$ cat src/rtl/cic_interp_pkg.sv
// Shared SDR constants for the CIC interpolator and decimator.
// Also holds the stage-mode selector and the ratio clamp helper.
package cic_interp_pkg;

  localparam int unsigned CIC_STAGES = 4;
  localparam int unsigned CIC_WIDTH  = 64;
  localparam int unsigned CIC_IN_W   = 8;
  localparam int unsigned CIC_OUT_W  = 8;
  localparam int unsigned RATIO_W    = 16;
  localparam int unsigned SHIFT_W    = 6;

  localparam logic [RATIO_W-1:0] RATIO_MIN = 16'd2;

  typedef enum logic {
    MODE_COMB  = 1'b0,
    MODE_INTEG = 1'b1
  } stage_mode_e;

  function automatic logic [RATIO_W-1:0] clamp_ratio(
    input logic [RATIO_W-1:0] r
  );
    return (r < RATIO_MIN) ? RATIO_MIN : r;
  endfunction

endpackage

$ cat src/rtl/cic_interp_if.sv
// Sample-pull bus between the interpolator and its upstream source.
// The source drives d_in and consumes d_req/d_out.
interface cic_interp_if #(
  parameter int unsigned IN_WIDTH  = 8,
  parameter int unsigned OUT_WIDTH = 8
) ();

  logic [IN_WIDTH-1:0]  d_in;
  logic                 d_req;
  logic [OUT_WIDTH-1:0] d_out;

  modport master (
    output d_in,
    input  d_req,
    input  d_out
  );

  modport slave (
    input  d_in,
    output d_req,
    output d_out
  );

endinterface

$ cat src/rtl/cic_interp_stage.sv
// One CIC section element: enabled comb (delay 1) or accumulator.
// All arithmetic wraps modulo 2^width.
module cic_stage
  import cic_interp_pkg::*;
#(
  parameter stage_mode_e MODE  = MODE_COMB,
  parameter int unsigned width = CIC_WIDTH
) (
  input  logic             clk,
  input  logic             rst,
  input  logic             en_i,
  input  logic [width-1:0] x_i,
  output logic [width-1:0] y_o
);

  logic [width-1:0] acc_q;
  logic [width-1:0] acc_d;

  if (MODE == MODE_COMB) begin : g_comb
    logic [width-1:0] dly_q;
    logic [width-1:0] dly_d;

    always_comb begin
      acc_d = acc_q;
      dly_d = dly_q;
      if (en_i) begin
        acc_d = x_i - dly_q;
        dly_d = x_i;
      end
    end

    always_ff @(posedge clk) begin
      if (rst) dly_q <= '0;
      else     dly_q <= dly_d;
    end
  end else begin : g_integ
    always_comb begin
      acc_d = acc_q;
      if (en_i) acc_d = acc_q + x_i;
    end
  end

  always_ff @(posedge clk) begin
    if (rst) acc_q <= '0;
    else     acc_q <= acc_d;
  end

  assign y_o = acc_q;

endmodule

$ cat src/rtl/cic_interp.sv
// N-stage CIC interpolator: combs at input rate, zero-stuff, integrators.
// Pulls one sample per R cycles via d_req and emits one sample per clk.
module cic_interp
  import cic_interp_pkg::*;
#(
  parameter int unsigned IN_WIDTH  = CIC_IN_W,
  parameter int unsigned OUT_WIDTH = CIC_OUT_W,
  parameter int unsigned STAGES    = CIC_STAGES,
  parameter int unsigned width     = CIC_WIDTH
) (
  input  logic               clk,
  input  logic               rst,
  input  logic [RATIO_W-1:0] interpolation_ratio,
  input  logic [SHIFT_W-1:0] out_shift,
  cic_interp_if.slave        bus
);

  logic [RATIO_W-1:0]   cnt_q, cnt_d;
  logic [RATIO_W-1:0]   ratio_q, ratio_d;
  logic [STAGES-1:0]    en_dly_q;
  logic [STAGES:0]      en_vec;
  logic [OUT_WIDTH-1:0] dout_q, dout_d;
  logic                 req;
  logic                 wrap;

  logic [width-1:0] comb_w  [STAGES+1];
  logic [width-1:0] integ_w [STAGES+1];

  assign req  = (cnt_q == '0) && !rst;
  assign wrap = (cnt_q == ratio_q - 16'd1);

  // New R takes effect only at the period boundary
  always_comb begin
    cnt_d   = cnt_q + 16'd1;
    ratio_d = ratio_q;
    if (wrap) begin
      cnt_d   = '0;
      ratio_d = clamp_ratio(interpolation_ratio);
    end
  end

  // Slice via shift so an oversized out_shift yields zeros, never X
  always_comb begin
    dout_d = OUT_WIDTH'(integ_w[STAGES] >> out_shift);
  end

  always_ff @(posedge clk) begin
    if (rst) begin
      cnt_q    <= '0;
      ratio_q  <= clamp_ratio(interpolation_ratio);
      en_dly_q <= '0;
      dout_q   <= '0;
    end else begin
      cnt_q    <= cnt_d;
      ratio_q  <= ratio_d;
      en_dly_q <= {en_dly_q[STAGES-2:0], req};
      dout_q   <= dout_d;
    end
  end

  assign en_vec = {en_dly_q, req};

  assign comb_w[0] = {{(width-IN_WIDTH){bus.d_in[IN_WIDTH-1]}}, bus.d_in};

  for (genvar k = 1; k <= STAGES; k++) begin : g_comb
    cic_stage #(
      .MODE  (MODE_COMB),
      .width (width)
    ) u_stage (
      .clk  (clk),
      .rst  (rst),
      .en_i (en_vec[k-1]),
      .x_i  (comb_w[k-1]),
      .y_o  (comb_w[k])
    );
  end

  assign integ_w[0] = en_vec[STAGES] ? comb_w[STAGES] : '0;

  for (genvar k = 1; k <= STAGES; k++) begin : g_integ
    cic_stage #(
      .MODE  (MODE_INTEG),
      .width (width)
    ) u_stage (
      .clk  (clk),
      .rst  (rst),
      .en_i (1'b1),
      .x_i  (integ_w[k-1]),
      .y_o  (integ_w[k])
    );
  end

  assign bus.d_req = req;
  assign bus.d_out = dout_q;

endmodule

$ cat src/flat_wrapper.sv
// flat-port wrapper written by rule: the top's interface ports become plain ports
module cic_interp_flat import cic_interp_pkg::*;
#(
  parameter int unsigned IN_WIDTH  = CIC_IN_W,
  parameter int unsigned OUT_WIDTH = CIC_OUT_W,
  parameter int unsigned STAGES    = CIC_STAGES,
  parameter int unsigned width     = CIC_WIDTH
)
  (clk, rst, interpolation_ratio, out_shift, bus_d_in, bus_d_req, bus_d_out);
  cic_interp_if #(.IN_WIDTH(IN_WIDTH), .OUT_WIDTH(OUT_WIDTH)) bus_i ();
  input  logic clk;
  input  logic rst;
  input  logic [RATIO_W-1:0] interpolation_ratio;
  input  logic [SHIFT_W-1:0] out_shift;
  input wire logic [$bits(bus_i.d_in)-1:0] bus_d_in;
  output wire logic [$bits(bus_i.d_req)-1:0] bus_d_req;
  output wire logic [$bits(bus_i.d_out)-1:0] bus_d_out;
  assign bus_i.d_in = bus_d_in;
  assign bus_d_req = bus_i.d_req;
  assign bus_d_out = bus_i.d_out;
  cic_interp #(.IN_WIDTH(IN_WIDTH), .OUT_WIDTH(OUT_WIDTH), .STAGES(STAGES), .width(width)) u_core (.clk(clk), .rst(rst), .interpolation_ratio(interpolation_ratio), .out_shift(out_shift), .bus(bus_i));
endmodule
$ cat config.mk
export PLATFORM = asap7
export DESIGN_NAME = cic_interp_flat
export DESIGN_NICKNAME = d
export VERILOG_FILES = /design/src/rtl/cic_interp_pkg.sv /design/src/rtl/cic_interp_if.sv /design/src/rtl/cic_interp_stage.sv /design/src/rtl/cic_interp.sv /design/src/flat_wrapper.sv
export SDC_FILE = /design/constraint.sdc
export NUM_CORES = 2
export LEC_CHECK = 0
export ABC_AREA = 1
export BUFFER_PORTS_ARGS = -buffer_cell BUFx2_ASAP7_75t_R
export CORE_UTILIZATION = 28
export CORNER = WC
export DETAILED_ROUTE_END_ITERATION = 8
export PLACE_DENSITY_LB_ADDON = 0.05
export SLEW_MARGIN = 20
export SYNTH_ARGS = -nofsm -noshare
export SYNTH_HDL_FRONTEND = slang
export SYNTH_HIERARCHICAL = 1
export SYNTH_MINIMUM_KEEP_SIZE = 0
export SYNTH_SLANG_ARGS = --single-unit
$ cat constraint.sdc
# times in ps, capacitances in fF
create_clock -name clk -period 890 [get_ports clk]
set_clock_uncertainty 10 [all_clocks]
set_input_delay 44.5 -clock clk [delete_from_list [all_inputs] [get_ports clk]]
set_output_delay 44.5 -clock clk [all_outputs]
set_load 2 [all_outputs]
==> Word-level counts from Yosys, hierarchy flattened <==
Cells that the tools add are included.
{ "totals": {"register_bits": 756, "latchBits": 0, "ramBits": 0, "romBits": 0, "n_memories": 0} }
{ "classes": {"add_sub_neg": 10, "n_mul": 0, "div_mod_pow": 0, "n_lt_le_gt_ge": 1, "n_eq_ne": 1, "shift": 1, "muxes": 4, "n_bitwise": 0, "n_reduce_logical": 5} }
{ "op_table": {"columns": ["operator", "count"], "rows": [
  ["64-bit adder", 4],
  ["64-bit subtractor", 3],
  ["64-bit 2-to-1 mux", 1],
  ["64-bit by 6-bit >> shifter with 8-bit output", 1],
  ["16-bit 2-to-1 mux", 3],
  ["16-bit by 1-bit adder with 16-bit output, second input constant", 1],
  ["16-bit equality test", 1],
  ["16-bit zero test", 1],
  ["16-bit by 2-bit less-than comparator with 1-bit output, second input constant", 1],
  ["16-bit by 1-bit subtractor with 16-bit output, second input constant", 1],
  ["8-bit by 8-bit subtractor with 9-bit output", 1],
  ["2-bit nonzero test", 1],
  ["2-bit OR reduction", 1],
  ["1-bit logical AND", 1],
  ["1-bit zero test", 1]
]} }

==> Longest topological paths before layout <==
{ "depth": {"word_depth": 4, "mapped_depth": 16} }

==> Hierarchy <==
Netlist, hierarchy kept.
{ "by_module_without_submodules": {"columns": ["module", "n_inst", "cells_per_inst", "area_each_um2"], "rows": [
  ["cic_stage (u_core.g_comb[1].u_stage ...)", 4, 1531, 174.202],
  ["cic_stage (u_core.g_integ[1].u_stage ...)", 4, 1242, 141.164],
  ["cic_interp", 1, 964, 94.960]
]} }

==> Worst setup path after synthesis <==
OpenSTA, ideal clock, no wires.
{ "synth_timing": {"path_kind": "register to register", "start": "register u_core.en_dly_q[3]", "end": "register u_core.g_integ[1].u_stage.acc_q[33]", "setup_ps": 30.0, "arrival_ps": 548.5, "t_required_ps": 850.0, "slack_ps": 301.4, "path_stages_with_launch": 14, "n_path_buf": 2, "synth_period_minus_slack_ps": 588.6, "cell_sequence": "DFFHQNx1 > BUFx2 > BUFx2 > NOR2x1 > XOR2x1 > NOR2x1 > AND2x4 > INVx1 > NOR2x1 > NOR2x1 > OAI21x1 > AND2x2 > OAI21x1 > AOI21x1"} }
{ "synth_rtl": {"columns": ["item", "line", "text"], "rows": [
  ["start, declared", "cic_interp.sv:20", "logic [STAGES-1:0] en_dly_q;"],
  ["start signal, assigned", "cic_interp.sv:56", "en_dly_q <= {en_dly_q[STAGES-2:0], req};"],
  ["end signal, assigned", "cic_interp_stage.sv:44", "if (rst) acc_q <= '0;"],
  ["end signal, assigned", "cic_interp_stage.sv:45", "else acc_q <= acc_d;"],
  ["end, declared", "cic_interp_stage.sv:16", "logic [width-1:0] acc_q;"]
]} }

==> reports/metrics.yaml <==
floorplan:
  chipWidth_um: 71.6
  die_h_um: 71.6
  rows: 257
  io_pins: 41
  core_area_um2: 4830
  initial_core_util: 0.281
  die_area_um2: 5130
cells_and_area:
  antenna_cells: 0
  fin_nets: 11874
  layoutNonFillerInstCount: 12659
  multiInputGateArea_um2: 1010
  drive_gt1_frac: 0.262
  synthToLayoutAreaGrowth_pct: 3.34
  fillers: 23096
  final_cell_mix: "AOI21x1, NAND2x1, NOR2x1, INVx1, OAI21x1"
  seq_area_um2: 237
  mostFrequentLayoutCell: "AOI21x1"
timing:
  hold_viol_final: 0
  slew_violations: 0
  relSlewSlack: 0.237
  min_period_ps: 709
  fmax_ghz: 1.41
  rsz0062_at_grt: "false"
  fin_crit_sh: 0.796
  final.setup.worst_slack_ps: 181
  setup_violations: 0
  worstMarginPinSlew_ps: 244
  setup_tns_ps: 0
placement:
  port_buffers: 40
  pre_cts_ws_ps: 186
  place_inst: 12395
  gp_congestion: 0.597
  dp_hpwl_mm: 35.9
drt:
  wl_per_cell_um: 3.35
  num_vias: 97755
  wl_mm: 42.4
  postRouteAntennaNets: 0
  via_per_inst: 7.72
  drtIter0Drc: 1009
  drc: 0
  drt-pass1-iter-count: 6
worst_hold_path:
  hp-start: "interpolation_ratio[15]"
  worst_hold_path.endpoint: "u_core/ratio_q[15]$_SDFFCE_PN0P_"
  hp-class: "in2reg"
  hold_path_depth: 6
worst_setup_path:
  cpMaxStageDelayCell: "DFFHQNx3"
  end_kind: "flop"
  worstSetupStartpointType: "flop"
  crit_top_cell: "AOI21x1"
  cpPeakStageDelay_ps: 178
  r2r_start: "u_core/en_dly_q[3]$_SDFF_PP0_"
  timing.rr.end: "u_core/g_integ[1].u_stage/y_o[40]$_SDFFE_PP0P_"
  crit_type: "reg2reg"
  path_max_fanout: 21
  worstPathArrival_ps: 833
  reg2reg_depth: 14
  r2r_slack_ps: 181
  crit_chain: "NOR2x1, INVx1, NOR2x1, FAx1, INVx1, OAI21x1, AOI21x1, NAND2x1, AOI21x1, INVx1, AOI21x1, AOI21x1, OR2x2, AOI21x1"
  worst_ep_required_time_ps: 1015
synthesis:
  ys_warn_count: 41
  synth_comb_area_leader: "compound AO/OA/AOI/OAI gates"
  avgSynthCellArea_um2: 0.113
  syn_area_um2: 1360
  synth-seq-cells: 812
  synth.distinct_cells: 41
  synth_fa_ha_area_frac: 0.00120
  synth_xor_area_frac: 0.103
  seq_area_frac_synth: 0.175
  synthSimpleGateAreaFrac: 0.280
  synth_compound_area_frac: 0.357
  syn_inst: 12056
clock_network:
  htree_levels: 3
  numCtsBuffers: 71
  cts.clk_slew.worst_paths_ps: 20
  clk_latency_ps: 165
  cts_tree: "done"
  clockBufferDepth: 4
  cts_sinks: 812
  cts_root_buf: "BUFx16f"
  cts_setup_buffers: 0
power:
  ir_worst_vdd_mv: 2.01
  finalPower_w: 0.00420
  power.density_nw_per_um2: 3000
  total_leakage_power_nw: 16400
global_route:
  grt_usage: 0.0968
  grt_remaining_overflow: 0
  grt_pass1_vias: 87817
  grt_pass1_wl_mm: 59.5
  grt_max_degree: 95
outcome:
  status: "finished, final reports clean"
flow_run:
  cap_violations: 0
## worst max-delay path, delay by kind of cell, from the launching register on
kind,cells,cell delay (ps)
AO/OA/AOI/OAI,6,188
adder cells (fa/ha/maj),1,49
flip-flops,1,178
buffers and inverters,3,101
AND/OR/NAND/NOR,4,152
## per-layer routing
| metal | vias to the layer above | routed length [um] | global-route usage |
|---|---|---|---|
| M1 | 38185 | - | - |
| M4 | 242 | 1610 | 0.0127 |
| M7 | - | 0 | 0 |
| M3 | 2583 | 21300 | 0.206 |
| M2 | 56745 | 18800 | 0.237 |
| M6 | 0 | 0 | 0 |
| M5 | 0 | 579 | 0.0102 |
## layout make-up
type	count	area share
multi-input combinational	9140	0.718
sequential	812	0.169
inverter	1534	0.0511
clock buffer	99	0.0262
timing repair buffer	271	0.0170
tap	773	0.0161
clock inverter	26	0.00289
tie	4	0.000125
## sequential cells by signal, indices dropped and copies added (netlist names)
name	count
u_core/g_comb.u_stage/g_comb.dly_q	256
u_core/g_comb.u_stage/y_o	256
u_core/g_integ.u_stage/y_o	256
u_core/cnt_q	16
u_core/ratio_q	16
u_core/bus.d_out	8
u_core/en_dly_q	4
## synth_stat cells
| master | count | area, um^2 |
|---|---|---|
| XOR2x1 | 12 | 2.10 |
| OAI22x1 | 13 | 1.90 |
| INVx3 | 9 | 0.656 |
| BUFx6f | 6 | 0.875 |
| INVx1 | 1285 | 56.2 |
| NOR2x1 | 1453 | 127 |
| BUFx2 | 541 | 39.4 |
| BUFx3 | 14 | 1.22 |
| OAI21x1 | 991 | 116 |
| XOR2x2 | 428 | 68.6 |
| AOI211x1 | 3 | 0.525 |
| XNOR2x2 | 328 | 52.6 |
| OR4x1 | 4 | 0.408 |
| AND2x4 | 24 | 3.50 |
| NAND3x1 | 20 | 3.21 |
| OR3x1 | 7 | 0.612 |
| AND2x2 | 299 | 26.2 |
| AO21x1 | 375 | 32.8 |
| AND5x1 | 2 | 0.233 |
| INVx5 | 4 | 0.408 |
| DFFHQNx1 | 812 | 237 |
| AND3x1 | 25 | 2.19 |
| INVx2 | 232 | 13.5 |
| FAx1 | 8 | 1.63 |
| AO221x1 | 3 | 0.437 |
| TIEHIx1 | 1 | 0.0437 |
| AOI21x1 | 2101 | 245 |
| AOI221x1 | 2 | 0.408 |
| BUFx4 | 4 | 0.408 |
| NOR3x1 | 15 | 2.41 |
| AND4x1 | 5 | 0.510 |
| NOR2x2 | 269 | 39.2 |
| XNOR2x1 | 97 | 17.0 |
| NAND2x1 | 1539 | 135 |
| BUFx4f | 4 | 0.467 |
| OA211x2 | 252 | 29.4 |
| OA21x2 | 557 | 56.8 |
| NAND2x2 | 228 | 33.2 |
| OR2x2 | 68 | 5.95 |
| AOI22x1 | 12 | 1.75 |
| INVx4 | 4 | 0.350 |
## repair_timing
item                                   in CTS  in global routing
gates resized for setup                     0                  0
endpoints found under the hold margin      62                  0
hold buffers                              126                  0
## how the worst max path moves through the flow
stage / depth (start not counted) / start / end
after floorplan: 13 / u_core/en_dly_q[3]$_SDFF_PP0_ / u_core/g_integ[1].u_stage/y_o[33]$_SDFFE_PP0P_
after global placement: 14 / u_core/en_dly_q[3]$_SDFF_PP0_ / u_core/g_integ[1].u_stage/y_o[40]$_SDFFE_PP0P_
after detailed placement: 14 / u_core/en_dly_q[3]$_SDFF_PP0_ / u_core/g_integ[1].u_stage/y_o[40]$_SDFFE_PP0P_
after CTS: 14 / u_core/en_dly_q[3]$_SDFF_PP0_ / u_core/g_integ[1].u_stage/y_o[40]$_SDFFE_PP0P_
after global routing: 14 / u_core/en_dly_q[3]$_SDFF_PP0_ / u_core/g_integ[1].u_stage/y_o[40]$_SDFFE_PP0P_
final: 14 / u_core/en_dly_q[3]$_SDFF_PP0_ / u_core/g_integ[1].u_stage/y_o[40]$_SDFFE_PP0P_
## kinds of logic (layout without fill, tap and decap cells)
group                    Yosys count  after routing
AND/OR/NAND/NOR                 3958           3958
AO/OA/AOI/OAI                   4309           4309
XOR/XNOR                         865            865
other                              1              4
flip-flops                       812            812
buffers and inverters           2103           1930
adder cells (fa/ha/maj)            8              8
## per-stage QoR
stage | area, um^2 | hold WS [ps] | util
2_1_floorplan | 1360 | 43.4 | -
3_3_place_gp | 1350 | 76.8 | 0.279
4_1_cts | 1400 | 0.873 | 0.290
5_1_grt | 1400 | 18.1 | 0.290
3_5_place_dp | 1350 | 77.2 | 0.280
6_report | 1400 | 32.5 | 0.290
## report_power, final
group	switching (W)	internal, W	leakage, nW
Clock	0.000411	0.000743	867
Sequential	0.0000739	0.000951	2220
Combinational	0.00131	0.000699	13300
Total	0.00179	0.00239	16400
No activity file was read; power rests on OpenSTA's default activity.
